[config.mk]
export PLATFORM = ihp-sg13g2
export DESIGN_NAME = fp_div_flat
export DESIGN_NICKNAME = d
export VERILOG_FILES = /design/src/rtl/fp_div_if.sv /design/src/rtl/fp_div.sv /design/src/flat_wrapper.sv
export SDC_FILE = /design/constraint.sdc
export NUM_CORES = 1
export LEC_CHECK = 0
export BUFFER_PORTS_ARGS = -buffer_cell sg13g2_buf_1
export CORE_MARGIN = 20
export CORE_UTILIZATION = 50
export CTS_CLUSTER_DIAMETER = 80
export DETAILED_ROUTE_END_ITERATION = 8
export PLACE_DENSITY = 0.81
export RECOVER_POWER = 50
export SLEW_MARGIN = 15
export SYNTH_ARGS = -nofsm -noshare
export SYNTH_HDL_FRONTEND = slang
export SYNTH_SLANG_ARGS = --single-unit
export TNS_END_PERCENT = 5
[constraint.sdc]
create_clock -name clk -period 8.6 [get_ports clk]
set_input_delay 1.72 -clock clk [delete_from_list [all_inputs] [get_ports clk]]
set_output_delay 1.72 -clock clk [all_outputs]
set_load 0.01 [all_outputs]
[src/rtl/fp_div_if.sv]
// Handshake and data bundle shared by the FP divider and its front-end.
// N is the MSB index of the {sign, exponent, fraction} word.
interface fp_div_if #(
    parameter int N = 31
);
    logic       enable;
    logic       load;
    logic [N:0] A;
    logic [N:0] B;
    logic [N:0] result;
    logic       done;
    logic       busy;
    logic       zero;
    logic       overflow;
    logic       underflow;
    logic       NAN;
    logic       div_by_zero;

    modport master (
        output enable, load, A, B,
        input  result, done, busy, zero, overflow, underflow, NAN, div_by_zero
    );

    modport slave (
        input  enable, load, A, B,
        output result, done, busy, zero, overflow, underflow, NAN, div_by_zero
    );
endinterface

[src/rtl/fp_div.sv]
// Iterative restoring floating-point divider: one quotient bit per cycle,
// truncating, subnormals flushed to zero, same handshake as the FP multiplier.
module fp_div #(
    parameter int Mantissa_Size = 23,
    parameter int Exponent_Size = 8,
    parameter int Bias          = 127,
    parameter int N             = Mantissa_Size + Exponent_Size
) (
    input  logic     clk,
    input  logic     rst,
    fp_div_if.slave  bus
);
    localparam int QW        = Mantissa_Size + 2;
    localparam int EW        = Exponent_Size + 2;
    localparam int CW        = $clog2(QW + 1);
    localparam int EXP_ONES  = (1 << Exponent_Size) - 1;

    localparam logic [EW-1:0] BIAS_EXT = EW'(Bias);
    localparam logic [EW-1:0] ONE_EXT  = EW'(1);
    localparam logic [EW-2:0] TOP_EXP  = EXP_ONES[EW-2:0];
    localparam logic [CW-1:0] LAST_CNT = CW'(QW - 1);

    localparam logic [2:0] K_NONE = 3'd0;
    localparam logic [2:0] K_NAN  = 3'd1;
    localparam logic [2:0] K_INF  = 3'd2;
    localparam logic [2:0] K_DIV0 = 3'd3;
    localparam logic [2:0] K_ZERO = 3'd4;

    typedef enum logic [1:0] {IDLE, DIVIDE, NORM, DONE} state_t;

    state_t state_reg, state_next;

    logic                     sr_reg;
    logic [EW-1:0]            e_reg;
    logic [Mantissa_Size:0]   mb_reg;
    logic [QW-1:0]            r_reg;
    logic [QW-1:0]            q_reg;
    logic [CW-1:0]            cnt_reg;
    logic [2:0]               kind_reg;
    logic [N:0]               result_reg;
    logic                     done_reg, busy_reg;
    logic                     zero_reg, overflow_reg, underflow_reg, nan_reg, div0_reg;

    // Operand classification; the priority order decides which flag wins.
    function automatic logic [2:0] classify(
        input logic [Exponent_Size-1:0] ea,
        input logic [Mantissa_Size-1:0] fa,
        input logic [Exponent_Size-1:0] eb,
        input logic [Mantissa_Size-1:0] fb
    );
        logic a_max, b_max, a_zero, b_zero;
        a_max  = &ea;
        b_max  = &eb;
        a_zero = ~|ea;
        b_zero = ~|eb;
        if ((a_max && |fa) || (b_max && |fb) || (a_zero && b_zero) || (a_max && b_max))
            return K_NAN;
        else if (a_max)
            return K_INF;
        else if (b_zero && !a_zero)
            return K_DIV0;
        else if (a_zero || b_max)
            return K_ZERO;
        else
            return K_NONE;
    endfunction

    logic                     a_sign, b_sign;
    logic [Exponent_Size-1:0] a_exp, b_exp;
    logic [Mantissa_Size-1:0] a_frac, b_frac;
    logic [2:0]               load_kind;
    logic [EW-1:0]            e_load;
    logic                     accept;

    assign a_sign    = bus.A[N];
    assign b_sign    = bus.B[N];
    assign a_exp     = bus.A[N-1:Mantissa_Size];
    assign b_exp     = bus.B[N-1:Mantissa_Size];
    assign a_frac    = bus.A[Mantissa_Size-1:0];
    assign b_frac    = bus.B[Mantissa_Size-1:0];
    assign load_kind = classify(a_exp, a_frac, b_exp, b_frac);
    assign e_load    = {2'b00, a_exp} - {2'b00, b_exp} + BIAS_EXT;
    assign accept    = bus.enable && bus.load;

    // One restoring step: subtract when the divisor fits, then shift.
    logic          q_bit;
    logic [QW-1:0] r_sub;
    assign q_bit = (r_reg >= {1'b0, mb_reg});
    assign r_sub = q_bit ? (r_reg - {1'b0, mb_reg}) : r_reg;

    logic [Mantissa_Size-1:0] norm_frac;
    logic [EW-1:0]            norm_exp;
    logic                     norm_under, norm_over;
    assign norm_frac  = q_reg[QW-1] ? q_reg[Mantissa_Size:1] : q_reg[Mantissa_Size-1:0];
    assign norm_exp   = q_reg[QW-1] ? e_reg : (e_reg - ONE_EXT);
    assign norm_under = norm_exp[EW-1] || (norm_exp == '0);
    assign norm_over  = !norm_exp[EW-1] && (norm_exp[EW-2:0] >= TOP_EXP);

    always_ff @(posedge clk or posedge rst) begin
        if (rst)
            state_reg <= IDLE;
        else
            state_reg <= state_next;
    end

    always_comb begin
        state_next = state_reg;
        if (bus.enable) begin
            if (bus.load) begin
                state_next = (load_kind != K_NONE) ? DONE : DIVIDE;
            end else begin
                case (state_reg)
                    DIVIDE:  if (cnt_reg == LAST_CNT) state_next = NORM;
                    NORM:    state_next = DONE;
                    default: state_next = state_reg;
                endcase
            end
        end
    end

    always_ff @(posedge clk or posedge rst) begin
        if (rst) begin
            sr_reg        <= 1'b0;
            e_reg         <= '0;
            mb_reg        <= '0;
            r_reg         <= '0;
            q_reg         <= '0;
            cnt_reg       <= '0;
            kind_reg      <= K_NONE;
            result_reg    <= '0;
            done_reg      <= 1'b0;
            busy_reg      <= 1'b0;
            zero_reg      <= 1'b0;
            overflow_reg  <= 1'b0;
            underflow_reg <= 1'b0;
            nan_reg       <= 1'b0;
            div0_reg      <= 1'b0;
        end else if (accept) begin
            sr_reg        <= a_sign ^ b_sign;
            e_reg         <= e_load;
            mb_reg        <= {1'b1, b_frac};
            r_reg         <= {2'b01, a_frac};
            q_reg         <= '0;
            cnt_reg       <= '0;
            kind_reg      <= load_kind;
            done_reg      <= 1'b0;
            busy_reg      <= (load_kind == K_NONE);
            zero_reg      <= 1'b0;
            overflow_reg  <= 1'b0;
            underflow_reg <= 1'b0;
            nan_reg       <= 1'b0;
            div0_reg      <= 1'b0;
        end else if (bus.enable) begin
            case (state_reg)
                DIVIDE: begin
                    q_reg   <= {q_reg[QW-2:0], q_bit};
                    r_reg   <= r_sub << 1;
                    cnt_reg <= cnt_reg + 1'b1;
                end
                NORM: begin
                    busy_reg <= 1'b0;
                    done_reg <= 1'b1;
                    if (norm_under) begin
                        underflow_reg <= 1'b1;
                        zero_reg      <= 1'b1;
                        result_reg    <= {sr_reg, {N{1'b0}}};
                    end else if (norm_over) begin
                        overflow_reg <= 1'b1;
                        result_reg   <= {sr_reg, {Exponent_Size{1'b1}}, {Mantissa_Size{1'b0}}};
                    end else begin
                        result_reg <= {sr_reg, norm_exp[Exponent_Size-1:0], norm_frac};
                    end
                end
                DONE: begin
                    // Special cases land here straight from the load with done still low.
                    if (!done_reg) begin
                        done_reg <= 1'b1;
                        case (kind_reg)
                            K_NAN: begin
                                nan_reg    <= 1'b1;
                                result_reg <= {1'b0, {Exponent_Size{1'b1}}, 1'b1, {(Mantissa_Size-1){1'b0}}};
                            end
                            K_INF: begin
                                overflow_reg <= 1'b1;
                                result_reg   <= {sr_reg, {Exponent_Size{1'b1}}, {Mantissa_Size{1'b0}}};
                            end
                            K_DIV0: begin
                                div0_reg     <= 1'b1;
                                overflow_reg <= 1'b1;
                                result_reg   <= {sr_reg, {Exponent_Size{1'b1}}, {Mantissa_Size{1'b0}}};
                            end
                            default: begin
                                zero_reg   <= 1'b1;
                                result_reg <= {sr_reg, {N{1'b0}}};
                            end
                        endcase
                    end
                end
                default: ;
            endcase
        end
    end

    assign bus.result      = result_reg;
    assign bus.done        = done_reg;
    assign bus.busy        = busy_reg;
    assign bus.zero        = zero_reg;
    assign bus.overflow    = overflow_reg;
    assign bus.underflow   = underflow_reg;
    assign bus.NAN         = nan_reg;
    assign bus.div_by_zero = div0_reg;
endmodule

[src/flat_wrapper.sv]
// flat-port wrapper written by rule: the top's interface ports become plain ports
module fp_div_flat 
#(
    parameter int Mantissa_Size = 23,
    parameter int Exponent_Size = 8,
    parameter int Bias          = 127,
    parameter int N             = Mantissa_Size + Exponent_Size
)
  (clk, rst, bus_enable, bus_load, bus_A, bus_B, bus_result, bus_done, bus_busy, bus_zero, bus_overflow, bus_underflow, bus_NAN, bus_div_by_zero);
  fp_div_if #(.N(N)) bus_i ();
  input  logic clk;
  input  logic rst;
  input wire logic [$bits(bus_i.enable)-1:0] bus_enable;
  input wire logic [$bits(bus_i.load)-1:0] bus_load;
  input wire logic [$bits(bus_i.A)-1:0] bus_A;
  input wire logic [$bits(bus_i.B)-1:0] bus_B;
  output wire logic [$bits(bus_i.result)-1:0] bus_result;
  output wire logic [$bits(bus_i.done)-1:0] bus_done;
  output wire logic [$bits(bus_i.busy)-1:0] bus_busy;
  output wire logic [$bits(bus_i.zero)-1:0] bus_zero;
  output wire logic [$bits(bus_i.overflow)-1:0] bus_overflow;
  output wire logic [$bits(bus_i.underflow)-1:0] bus_underflow;
  output wire logic [$bits(bus_i.NAN)-1:0] bus_NAN;
  output wire logic [$bits(bus_i.div_by_zero)-1:0] bus_div_by_zero;
  assign bus_i.enable = bus_enable;
  assign bus_i.load = bus_load;
  assign bus_i.A = bus_A;
  assign bus_i.B = bus_B;
  assign bus_result = bus_i.result;
  assign bus_done = bus_i.done;
  assign bus_busy = bus_i.busy;
  assign bus_zero = bus_i.zero;
  assign bus_overflow = bus_i.overflow;
  assign bus_underflow = bus_i.underflow;
  assign bus_NAN = bus_i.NAN;
  assign bus_div_by_zero = bus_i.div_by_zero;
  fp_div #(.Mantissa_Size(Mantissa_Size), .Exponent_Size(Exponent_Size), .Bias(Bias), .N(N)) u_core (.clk(clk), .rst(rst), .bus(bus_i));
endmodule
[ihp-sg13g2_excerpts/config.mk]
# From ihp-sg13g2/config.mk (excerpt)
# A value set with ?= is a default, which the design's own settings replace.
export DONT_USE_CELLS += \
sg13g2_lgcp_1 \
sg13g2_sighold \
sg13g2_slgcp_1 \
sg13g2_dfrbp_2
export CORE_MARGIN ?= 17.5
export PLACE_DENSITY ?= 0.65
export MIN_ROUTING_LAYER    ?= Metal2
export MAX_ROUTING_LAYER    ?= Metal5
[ihp-sg13g2_excerpts/tech.lef]
# From ihp-sg13g2/lef/sg13g2_tech.lef (excerpt)
LAYER Metal2
  TYPE ROUTING ;
  DIRECTION VERTICAL ;
  PITCH 0.48 ;
  WIDTH 0.20 ;
END Metal2
LAYER Metal3
  TYPE ROUTING ;
  DIRECTION HORIZONTAL ;
  PITCH 0.42 ;
  WIDTH 0.20 ;
END Metal3
LAYER Metal4
  TYPE ROUTING ;
  DIRECTION VERTICAL ;
  PITCH 0.48 ;
  WIDTH 0.20 ;
END Metal4
LAYER Metal5
  TYPE ROUTING ;
  DIRECTION HORIZONTAL ;
  PITCH 0.42 ;
  WIDTH 0.20 ;
END Metal5
# From ihp-sg13g2/lef/sg13g2_stdcell.lef (excerpt)
SITE CoreSite
  CLASS CORE ;
  SIZE 0.48 BY 3.78 ;
END CoreSite
[ihp-sg13g2_excerpts/setRC.tcl]
# From ihp-sg13g2/setRC.tcl (excerpt)
# Resistance in kohm and capacitance in pF, per um of wire. Final timing uses extracted values instead.
set_layer_rc -layer Metal2 -resistance 2.53519E-03 -capacitance 1.69121E-04
set_layer_rc -layer Metal3 -resistance 1.54329E-03 -capacitance 1.82832E-04
set_layer_rc -layer Metal4 -resistance 6.31424E-04 -capacitance 1.66454E-04
set_layer_rc -layer Metal5 -resistance 6.84051E-04 -capacitance 8.57431E-05
set_wire_rc -signal -resistance 2.07259E-03 -capacitance 1.73072E-04
set_wire_rc -clock -resistance 2.48603E-03 -capacitance 1.44812E-04
[ihp-sg13g2_excerpts/cells.lib]
/* Parts of the Liberty data used for synthesis and timing (excerpt, values as in the source).
   Cells: for some kinds of gate, the type with the most total area after synthesis. It also covers
   part of the worst setup path after layout. Some of that path's arcs have their delay table, with
   only the index points near the path's slews and loads. Of an arc's conditions, only those that
   set its delay on the path are kept. Other cells, attributes and tables are omitted. */
/* ihp-sg13g2/lib/sg13g2_stdcell_typ_1p20V_25C.lib */
library (sg13g2_stdcell_typ_1p20V_25C) {
  delay_model : table_lookup;
  capacitive_load_unit (1,pf);
  leakage_power_unit : "1pW";
  time_unit : "1ns";
  voltage_unit : "1V";
  nom_temperature : 25;
  nom_voltage : 1.2;
  operating_conditions (sg13g2_stdcell_typ_1p20V_25C) {
    process : 1;
    temperature : 25;
    voltage : 1.2;
  }
  lu_table_template (TIMING_DELAY_7x7ds1) {
    variable_1 : input_net_transition;
    variable_2 : total_output_net_capacitance;
  }
  cell (sg13g2_a21oi_1) {
    area : 9.072;
    pin (Y) {
      direction : "output";
      function : "!((A1*A2)+B1)";
      max_capacitance : 0.3;
      timing () {
        related_pin : "A2";
        timing_sense : negative_unate;
        timing_type : combinational;
        cell_fall (TIMING_DELAY_7x7ds1) {
          index_1 ("0.0186, 0.0966, 0.174");
          index_2 ("0.001, 0.0234, 0.039");
          values ( \
            "0.0437264, 0.138243, 0.202253", \
            "0.0725252, 0.175583, 0.240124", \
            "0.0914559, 0.207923, 0.275062" \
          );
        }
      }
    }
    pin (A1) {
      direction : "input";
      capacitance : 0.00301392;
    }
    pin (A2) {
      direction : "input";
      capacitance : 0.00304949;
    }
    pin (B1) {
      direction : "input";
      capacitance : 0.00287829;
    }
  }
  cell (sg13g2_a221oi_1) {
    area : 14.5152;
    pin (Y) {
      direction : "output";
      function : "!((A1*A2)+(B1*B2)+C1)";
      max_capacitance : 0.3;
      timing () {
        related_pin : "B2";
        timing_sense : negative_unate;
        timing_type : combinational;
        when : "(A1 * !A2 * B1 * !C1)";
        cell_rise (TIMING_DELAY_7x7ds1) {
          index_1 ("0.0186, 0.0966, 0.174");
          index_2 ("0.001, 0.0234");
          values ( \
            "0.107336, 0.3069", \
            "0.136267, 0.33759", \
            "0.157489, 0.364341" \
          );
        }
      }
      timing () {
        related_pin : "C1";
        timing_sense : negative_unate;
        timing_type : combinational;
        when : "(!A1 * !A2 * B1 * !B2)";
        cell_rise (TIMING_DELAY_7x7ds1) {
          index_1 ("0.0186, 0.0966");
          index_2 ("0.001, 0.0234");
          values ( \
            "0.0608354, 0.227885", \
            "0.0892334, 0.26018" \
          );
        }
      }
    }
    pin (A1) {
      direction : "input";
      capacitance : 0.00296655;
    }
    pin (A2) {
      direction : "input";
      capacitance : 0.00300247;
    }
    pin (B1) {
      direction : "input";
      capacitance : 0.00292453;
    }
    pin (B2) {
      direction : "input";
      capacitance : 0.00302059;
    }
    pin (C1) {
      direction : "input";
      capacitance : 0.0028559;
    }
  }
  cell (sg13g2_a22oi_1) {
    area : 10.8486;
    cell_leakage_power : 138.865;
    pin (Y) {
      direction : "output";
      function : "!((A1*A2)+(B1*B2))";
      max_capacitance : 0.3;
    }
    pin (A1) {
      direction : "input";
      capacitance : 0.00310361;
    }
    pin (A2) {
      direction : "input";
      capacitance : 0.00309569;
    }
    pin (B1) {
      direction : "input";
      capacitance : 0.00303787;
    }
    pin (B2) {
      direction : "input";
      capacitance : 0.00301539;
    }
  }
  cell (sg13g2_buf_1) {
    area : 7.2576;
    pin (X) {
      direction : "output";
      function : "A";
      max_capacitance : 0.3;
      timing () {
        related_pin : "A";
        timing_sense : positive_unate;
        timing_type : combinational;
        cell_fall (TIMING_DELAY_7x7ds1) {
          index_1 ("0.0186, 0.0966, 0.174");
          index_2 ("0.001, 0.0234");
          values ( \
            "0.0526983, 0.107891", \
            "0.0854813, 0.142136", \
            "0.105421, 0.163464" \
          );
        }
      }
    }
    pin (A) {
      direction : "input";
      capacitance : 0.00226339;
    }
  }
  cell (sg13g2_dfrbpq_1) {
    area : 48.9888;
    cell_leakage_power : 510.516;
    pin (Q) {
      direction : "output";
      function : "IQ";
      max_capacitance : 0.3;
    }
    pin (CLK) {
      direction : "input";
      capacitance : 0.00276968;
    }
    pin (D) {
      direction : "input";
      capacitance : 0.00141962;
    }
    pin (RESET_B) {
      direction : "input";
      capacitance : 0.00508666;
    }
    ff (IQ,IQN) {
      clear : "RESET_B'";
      clocked_on : "CLK";
      next_state : "D";
    }
  }
  cell (sg13g2_nand2_1) {
    area : 7.2576;
    cell_leakage_power : 81.2456;
    pin (Y) {
      direction : "output";
      function : "!(A*B)";
      max_capacitance : 0.3;
    }
    pin (A) {
      direction : "input";
      capacitance : 0.00288593;
    }
    pin (B) {
      direction : "input";
      capacitance : 0.00297812;
    }
  }
  cell (sg13g2_nand2b_1) {
    area : 9.072;
    pin (Y) {
      direction : "output";
      function : "!(!A_N*B)";
      max_capacitance : 0.3;
      timing () {
        related_pin : "A_N";
        timing_sense : positive_unate;
        timing_type : combinational;
        cell_fall (TIMING_DELAY_7x7ds1) {
          index_1 ("0.0186, 0.0966, 0.174");
          index_2 ("0.001, 0.0234");
          values ( \
            "0.0626503, 0.158686", \
            "0.0948581, 0.191487", \
            "0.11484, 0.211766" \
          );
        }
      }
    }
    pin (A_N) {
      direction : "input";
      capacitance : 0.00224218;
    }
    pin (B) {
      direction : "input";
      capacitance : 0.00302537;
    }
  }
  cell (sg13g2_o21ai_1) {
    area : 9.072;
    cell_leakage_power : 126.64;
    pin (Y) {
      direction : "output";
      function : "!((A1+A2)*B1)";
      max_capacitance : 0.3;
      timing () {
        related_pin : "A2";
        timing_sense : negative_unate;
        timing_type : combinational;
        cell_rise (TIMING_DELAY_7x7ds1) {
          index_1 ("0.0966, 0.174");
          index_2 ("0.001, 0.0234, 0.039");
          values ( \
            "0.0878974, 0.251992, 0.359716", \
            "0.108542, 0.286795, 0.394957" \
          );
        }
        cell_fall (TIMING_DELAY_7x7ds1) {
          index_1 ("0.174, 0.3294");
          index_2 ("0.001, 0.0234, 0.039");
          values ( \
            "0.0752713, 0.197652, 0.26575", \
            "0.0903018, 0.244209, 0.320506" \
          );
        }
      }
    }
    pin (A1) {
      direction : "input";
      capacitance : 0.00337155;
    }
    pin (A2) {
      direction : "input";
      capacitance : 0.0033406;
    }
    pin (B1) {
      direction : "input";
      capacitance : 0.00320963;
    }
  }
  cell (sg13g2_xnor2_1) {
    area : 14.5152;
    cell_leakage_power : 194.767;
    pin (Y) {
      direction : "output";
      function : "!(A^B)";
      max_capacitance : 0.3;
    }
    pin (A) {
      direction : "input";
      capacitance : 0.00562179;
    }
    pin (B) {
      direction : "input";
      capacitance : 0.00508831;
    }
  }
}
Word level (Yosys, flattened, before mapping). Cells that the tools add are included.

Bits of input ports: 68. Word-level logic and storage cells: 146. Output and inout bits: 39. Register bits after elaboration: 134.

$lt $le $gt $ge: 2. $add $sub $neg: 5. Reduce and logical (&&, ||, !) cells: 48. Equal/unequal tests: 16. Multiplexer cells: 57. Bitwise operators: 2.

Operators by type and width (number): $mux W25 (6); $pmux W32 S2 (2); $mux W31 (2); $reduce_or A23 Y1 (2); $mux W32 (1); $mux W1 (30); $ge A25 B24 Y1 (1); $mux W24 (1); $sub A24 B24 Y24 (1); $mux W23 (1); $reduce_bool A2 Y1 (9); $reduce_and A8 Y1 (2); $reduce_or A8 Y1 (2); $mux W5 (3); $mux W3 (4); $ne A3 B2 Y1 const B (4); $reduce_and A4 Y1 (3); $add A10 B7 Y10 const B (1); $logic_not A10 Y1 (1); $mux W10 (1); $sub A10 B1 Y10 const B (1); $ge A9 B8 Y1 const B (1); $reduce_bool A3 Y1 (3); $sub A8 B8 Y9 (1); 24 further kinds (47).

Logic depth before layout (Yosys ltp).
Word-level depth: 10. Gate-level depth with buffers: 17. Depth with buffers taken out: 11.

Least setup slack after synthesis. Ideal clock, no wire load.

Kind: input port to flip-flop. From: in bus_B[24]. To: reg u_core.e_reg[8]. Buffers on the path: 1. Stages: 12. Data required time: 8.472 ns. Library setup time: 0.128 ns. Setup slack: 5.359 ns. Arrival: 3.112 ns. Path through: nand2b_1 > a221oi_1 > o21ai_1 > buf_1 > a221oi_1 > o21ai_1 > a221oi_1 > a21oi_1 > o21ai_1 > a21oi_1 > a221oi_1 > a21oi_1.

Longest elaborated chain between the ends: 2.

RTL lines: from (decl) (RTL line flat_wrapper.sv:16) `input wire logic [$bits(bus_i.B)-1:0] bus_B;`; $sub A8 B8 Y9 (RTL line fp_div.sv:82) `assign e_load = {2'b00, a_exp} - {2'b00, b_exp} + BIAS_EXT;`; $add A10 B7 Y10 (RTL line fp_div.sv:82); to (signal assigned) (RTL line fp_div.sv:140) `e_reg <= e_load;`; to (decl) (RTL line fp_div.sv:34) `logic [EW-1:0] e_reg;`.

Every way passes these cells. A chain may end at the register's enable or synchronous reset.

Worst setup path in the final report. Ends and elaborated chain as after synthesis.

The excerpt's cells in the synthesized netlist.
Instances and area: dfrbpq_1 (number 134, area of all instances 6564.5 sq um); o21ai_1 (number 104, area of all instances 943.5 sq um); xnor2_1 (number 53, area of all instances 769.3 sq um); a22oi_1 (number 64, area of all instances 694.3 sq um); nand2_1 (number 83, area of all instances 602.4 sq um); a21oi_1 (number 55, area of all instances 499.0 sq um); buf_1 (number 66, area of all instances 479.0 sq um); nand2b_1 (number 34, area of all instances 308.4 sq um); a221oi_1 (number 14, area of all instances 203.2 sq um); types not in the excerpt (23) (number 354, area of all instances 3545.3 sq um); total (number 961, area of all instances 14608.9 sq um).

Slew, load and delay along the final worst setup path. With extracted wires. A load is pins plus wire; the timer also models wire resistance, so a delay can differ from the table's value at that load.

Kind: input port to flip-flop. Arrival at the input port: 1.7200 ns.

Arc by arc: buf_1 (arc A to X, edge in and out fall to fall, wire delay to the input 0.0000 ns, input slew 0.0001 ns, fanout 4, load capacitance 0.0167 pF, arc delay 0.0833 ns); nand2b_1 (arc A_N to Y, edge in and out fall to fall, wire delay to the input 0.0002 ns, input slew 0.0596 ns, fanout 3, load capacitance 0.0119 pF, arc delay 0.1264 ns); a221oi_1 (arc B2 to Y, edge in and out fall to rise, wire delay to the input 0.0001 ns, input slew 0.0845 ns, fanout 3, load capacitance 0.0119 pF, arc delay 0.2294 ns); o21ai_1 (arc A2 to Y, edge in and out rise to fall, wire delay to the input 0.0001 ns, input slew 0.2094 ns, fanout 6, load capacitance 0.0208 pF, arc delay 0.1931 ns); a221oi_1 (arc B1 to Y, edge in and out fall to rise, wire delay to the input 0.0001 ns, input slew 0.1539 ns, fanout 4, load capacitance 0.0148 pF, arc delay 0.2647 ns); o21ai_1 (arc A2 to Y, edge in and out rise to fall, wire delay to the input 0.0001 ns, input slew 0.2430 ns, fanout 4, load capacitance 0.0138 pF, arc delay 0.1598 ns); a221oi_1 (arc B1 to Y, edge in and out fall to rise, wire delay to the input 0.0001 ns, input slew 0.1148 ns, fanout 1, load capacitance 0.0040 pF, arc delay 0.1546 ns); a21oi_1 (arc B1 to Y, edge in and out rise to fall, wire delay to the input 0.0000 ns, input slew 0.1206 ns, fanout 5, load capacitance 0.0189 pF, arc delay 0.1141 ns); o21ai_1 (arc A2 to Y, edge in and out fall to rise, wire delay to the input 0.0002 ns, input slew 0.1343 ns, fanout 1, load capacitance 0.0042 pF, arc delay 0.1221 ns); a21oi_1 (arc A2 to Y, edge in and out rise to fall, wire delay to the input 0.0000 ns, input slew 0.0925 ns, fanout 1, load capacitance 0.0043 pF, arc delay 0.0861 ns); a221oi_1 (arc C1 to Y, edge in and out fall to rise, wire delay to the input 0.0000 ns, input slew 0.0560 ns, fanout 1, load capacitance 0.0069 pF, arc delay 0.1190 ns); a21oi_1 (arc A2 to Y, edge in and out rise to fall, wire delay to the input 0.0001 ns, input slew 0.1545 ns, fanout 1, load capacitance 0.0029 pF, arc delay 0.0965 ns).

Arrival: 3.4702 ns. Data required time: 8.8387 ns. Setup slack: 5.3685 ns.

==> run_results.csv <==
group,metric,value,unit
cells_and_area,drive_gt1_share,6.57,%
yosys,yosysSeqAreaShare,44.9,%
cells_and_area,largest_reg_flops,32,
cells_and_area,final_cell_mix,"buf_1 (177), dfrbpq_1 (134), o21ai_1 (104)",
timing,worstMarginPinSlew,814,ps
power,total_power,2.29,mW
critical_path,crit_type,"in2reg",
critical_path,path_buf_inv,1,
yosys,synth_seq_cells,134,
critical_path,worst_setup_path_end_kind,"register",
cells_and_area,finalNetCount,1175,
clock_network,clockRootBuffer,"buf_8",
die,row_count,44,
timing,max-slew-margin-rel,67.5,%
clock_network,cts_made_buffers,49,
clock_network,htree_levels,5,
yosys,syn_inst,961,
global_route,grt_usage,8.42,%
global_route,grt_pass1_vias,7001,
die,die-area,44500,sq um
critical_path,cp_max_fo,6,
clock_network,post-cts-setup-buffers,0,
yosys,yosys_warnings,1,
cells_and_area,syn_to_final_growth,14.4,%
cells_and_area,fin_util,59.0,%
route,post_drt_wl_per_cell,25.3,um
yosys,synth_cell_type_count,32,
timing,finalSetupViolCount,0,
timing,rsz0062_at_grt,"no",
timing,fmax,0.309,GHz
die,die-width,211,um
placed_design,place.gp.congestion,0.543,
route,drc,0,
clock_network,cts_buffer_depth,3,
power,powerDensity,137,nW/um^2
power,p_switching,0.566,mW
cells_and_area,diodes,0,
route,via_count,7039,
clock_network,cts-hold-fix-buffers,0,
outcome,status,"complete, but fails checks",
cells_and_area,register_area,6560,sq um
outcome,violations,"fanout limit",
route,drt-vias-per-instance,6.34,
cells_and_area,final_common_cell,"buf_1",
global_route,overflow,0,
die,core-area,28300,sq um
clock_network,path_clk_slew,30,ps
timing,skew,7.19,ps
global_route,antenna_found_initial,0,
placed_design,portBuffers,106,
critical_path,rrSetupSlack,5480,ps
critical_path,cpPeakStageDelay,260,ps
cells_and_area,fill_cells,1511,
die,taps,0,
yosys,synth_ff_type,"dfrbpq_1",
critical_path,crit_chain,"buf_1 > nand2b_1 > a221oi_1 > o21ai_1 > a221oi_1 > o21ai_1 > a221oi_1 > a21oi_1 > o21ai_1 > a21oi_1 > a221oi_1 > a21oi_1",
die,io_pins,107,
placed_design,dpl_worst_slack,5030,ps
critical_path,cpLargestDelayFamily,"compound AO/OA/AOI/OAI gates",
timing,fanout_violations,1,
clock_network,cts_tree,"built",
clock_network,cts.sinks,134,
cells_and_area,multi_input_comb_area,6910,sq um
timing,hold_slack,278,ps
timing,drv_slew,0,
placed_design,dp_hpwl,21.8,mm
route,routed_wl,28.1,mm
clock_network,cts_resized,0,
critical_path,cp-start-kind,"input pin",
power,p_leak,828,nW
timing,min_period_over_period,37.6,%
timing,finalSetupTns,0,ps
die,die-height,211,um
yosys,synth_fp_nets,1029,
run,cap_violations,0,
power,power_frac_clock,34.2,%
clock_network,insertion_delay,370,ps
die,initial_core_util,51.6,%
route,postRouteAntennaNets,0,
critical_path,crit_arrival,3470,ps
yosys,synth.avg_cell_area,15.2,sq um
critical_path,cp.required,8840,ps
route,dr.pass1.iters,4,
power,comb_power_share,20.7,%
route,drt_iter0_markers,300,
power,p_int,1.72,mW
yosys,netlist_area,14600,sq um
critical_path,crit_top_cell,"a221oi_1",
global_route,grt_max_degree,17,
power,switching_share,24.7,%
timing,hold_viol_final,0,
timing,fin_crit,3230,ps
critical_path,crit_slowest_cell,"a221oi_1",
power,max-vdd-ir-drop,2240,uV
global_route,grt_pass1_wl,44.9,mm
power,pwr-share-seq,45.2,%
timing,setup_ws,5370,ps
hold_path,min_path_type,"reg2reg",
[cells in the mapped netlist (34+ instances only)]
library cell,instances,area share [%]
dfrbpq_1,134,45
o21ai_1,104,6.5
nand2_1,83,4.1
inv_1,77,2.9
buf_1,66,3.3
a22oi_1,64,4.8
a21oi_1,55,3.4
xnor2_1,53,5.3
nor2b_1,43,2.7
nor2_1,42,2.1
nand2b_1,34,2.1
[final cells by class]
cell class / instances / share of cell area [%]
clock inverter: 6 / 0.195
inverter: 77 / 2.51
timing repair buffer: 177 / 7.68
multi-input combinational: 668 / 41.3
clock buffer: 49 / 9.00
sequential: 134 / 39.3
[power by group through the flow]
stage | Combinational (mW) | Sequential, mW | Clock, mW
2_1_floorplan | 0.420 | 1.01 | 0
3_3_place_gp | 0.453 | 1.04 | 0
3_5_place_dp | 0.467 | 1.04 | 0
4_1_cts | 0.473 | 1.03 | 0.788
5_1_grt | 0.519 | 1.04 | 0.823
6_report | 0.473 | 1.03 | 0.783
[layer usage]
metal	vias to the layer above	track usage (%)	wire length (um)
Metal1	3694	-	-
Metal2	3180	22.2	15400
Metal3	165	12.5	11800
Metal4	0	0.0397	906
Metal5	-	0	0
[stage by stage]
stage	instance area, sq um	cells
2_1_floorplan	14600	961
3_3_place_gp	15200	1056
3_5_place_dp	15200	1056
4_1_cts	16700	1111
5_1_grt	16700	1111
6_report	16700	1111
[worst paths after layout]
path / start / endpoint / cells past startpoint
hold reg to reg: u_core.bus.result[7] / u_core.bus.result[7] / 2
min in group asynchronous: rst / u_core.bus.result[3] / 2
max in group asynchronous: rst / u_core.mb_reg[11] / 7
setup / recovery: bus_B[24] / u_core.e_reg[8] / 12
setup reg to reg: u_core.mb_reg[3] / u_core.r_reg[1] / 13
hold / removal: u_core.bus.result[7] / u_core.bus.result[7] / 2
[logic make-up (layout without fill, tap and decap cells)]
family,count (synthesis),count (layout),share of synthesized area (%)
AND/OR/NAND/NOR,326,326,20.6
XOR/XNOR,70,70,6.96
AO/OA/AOI/OAI,254,254,17.5
buffers and inverters,159,309,7.74
multiplexers,18,18,2.24
flip-flops,134,134,44.9
[tightest hold or removal path, delay by kind of cell, from the launching register on]
kind	cells	cell delay [ps]
AND/OR/NAND/NOR	1	40
AO/OA/AOI/OAI	1	40
flip-flops	1	170
Note: power is estimated with default switching activity, not from simulation.
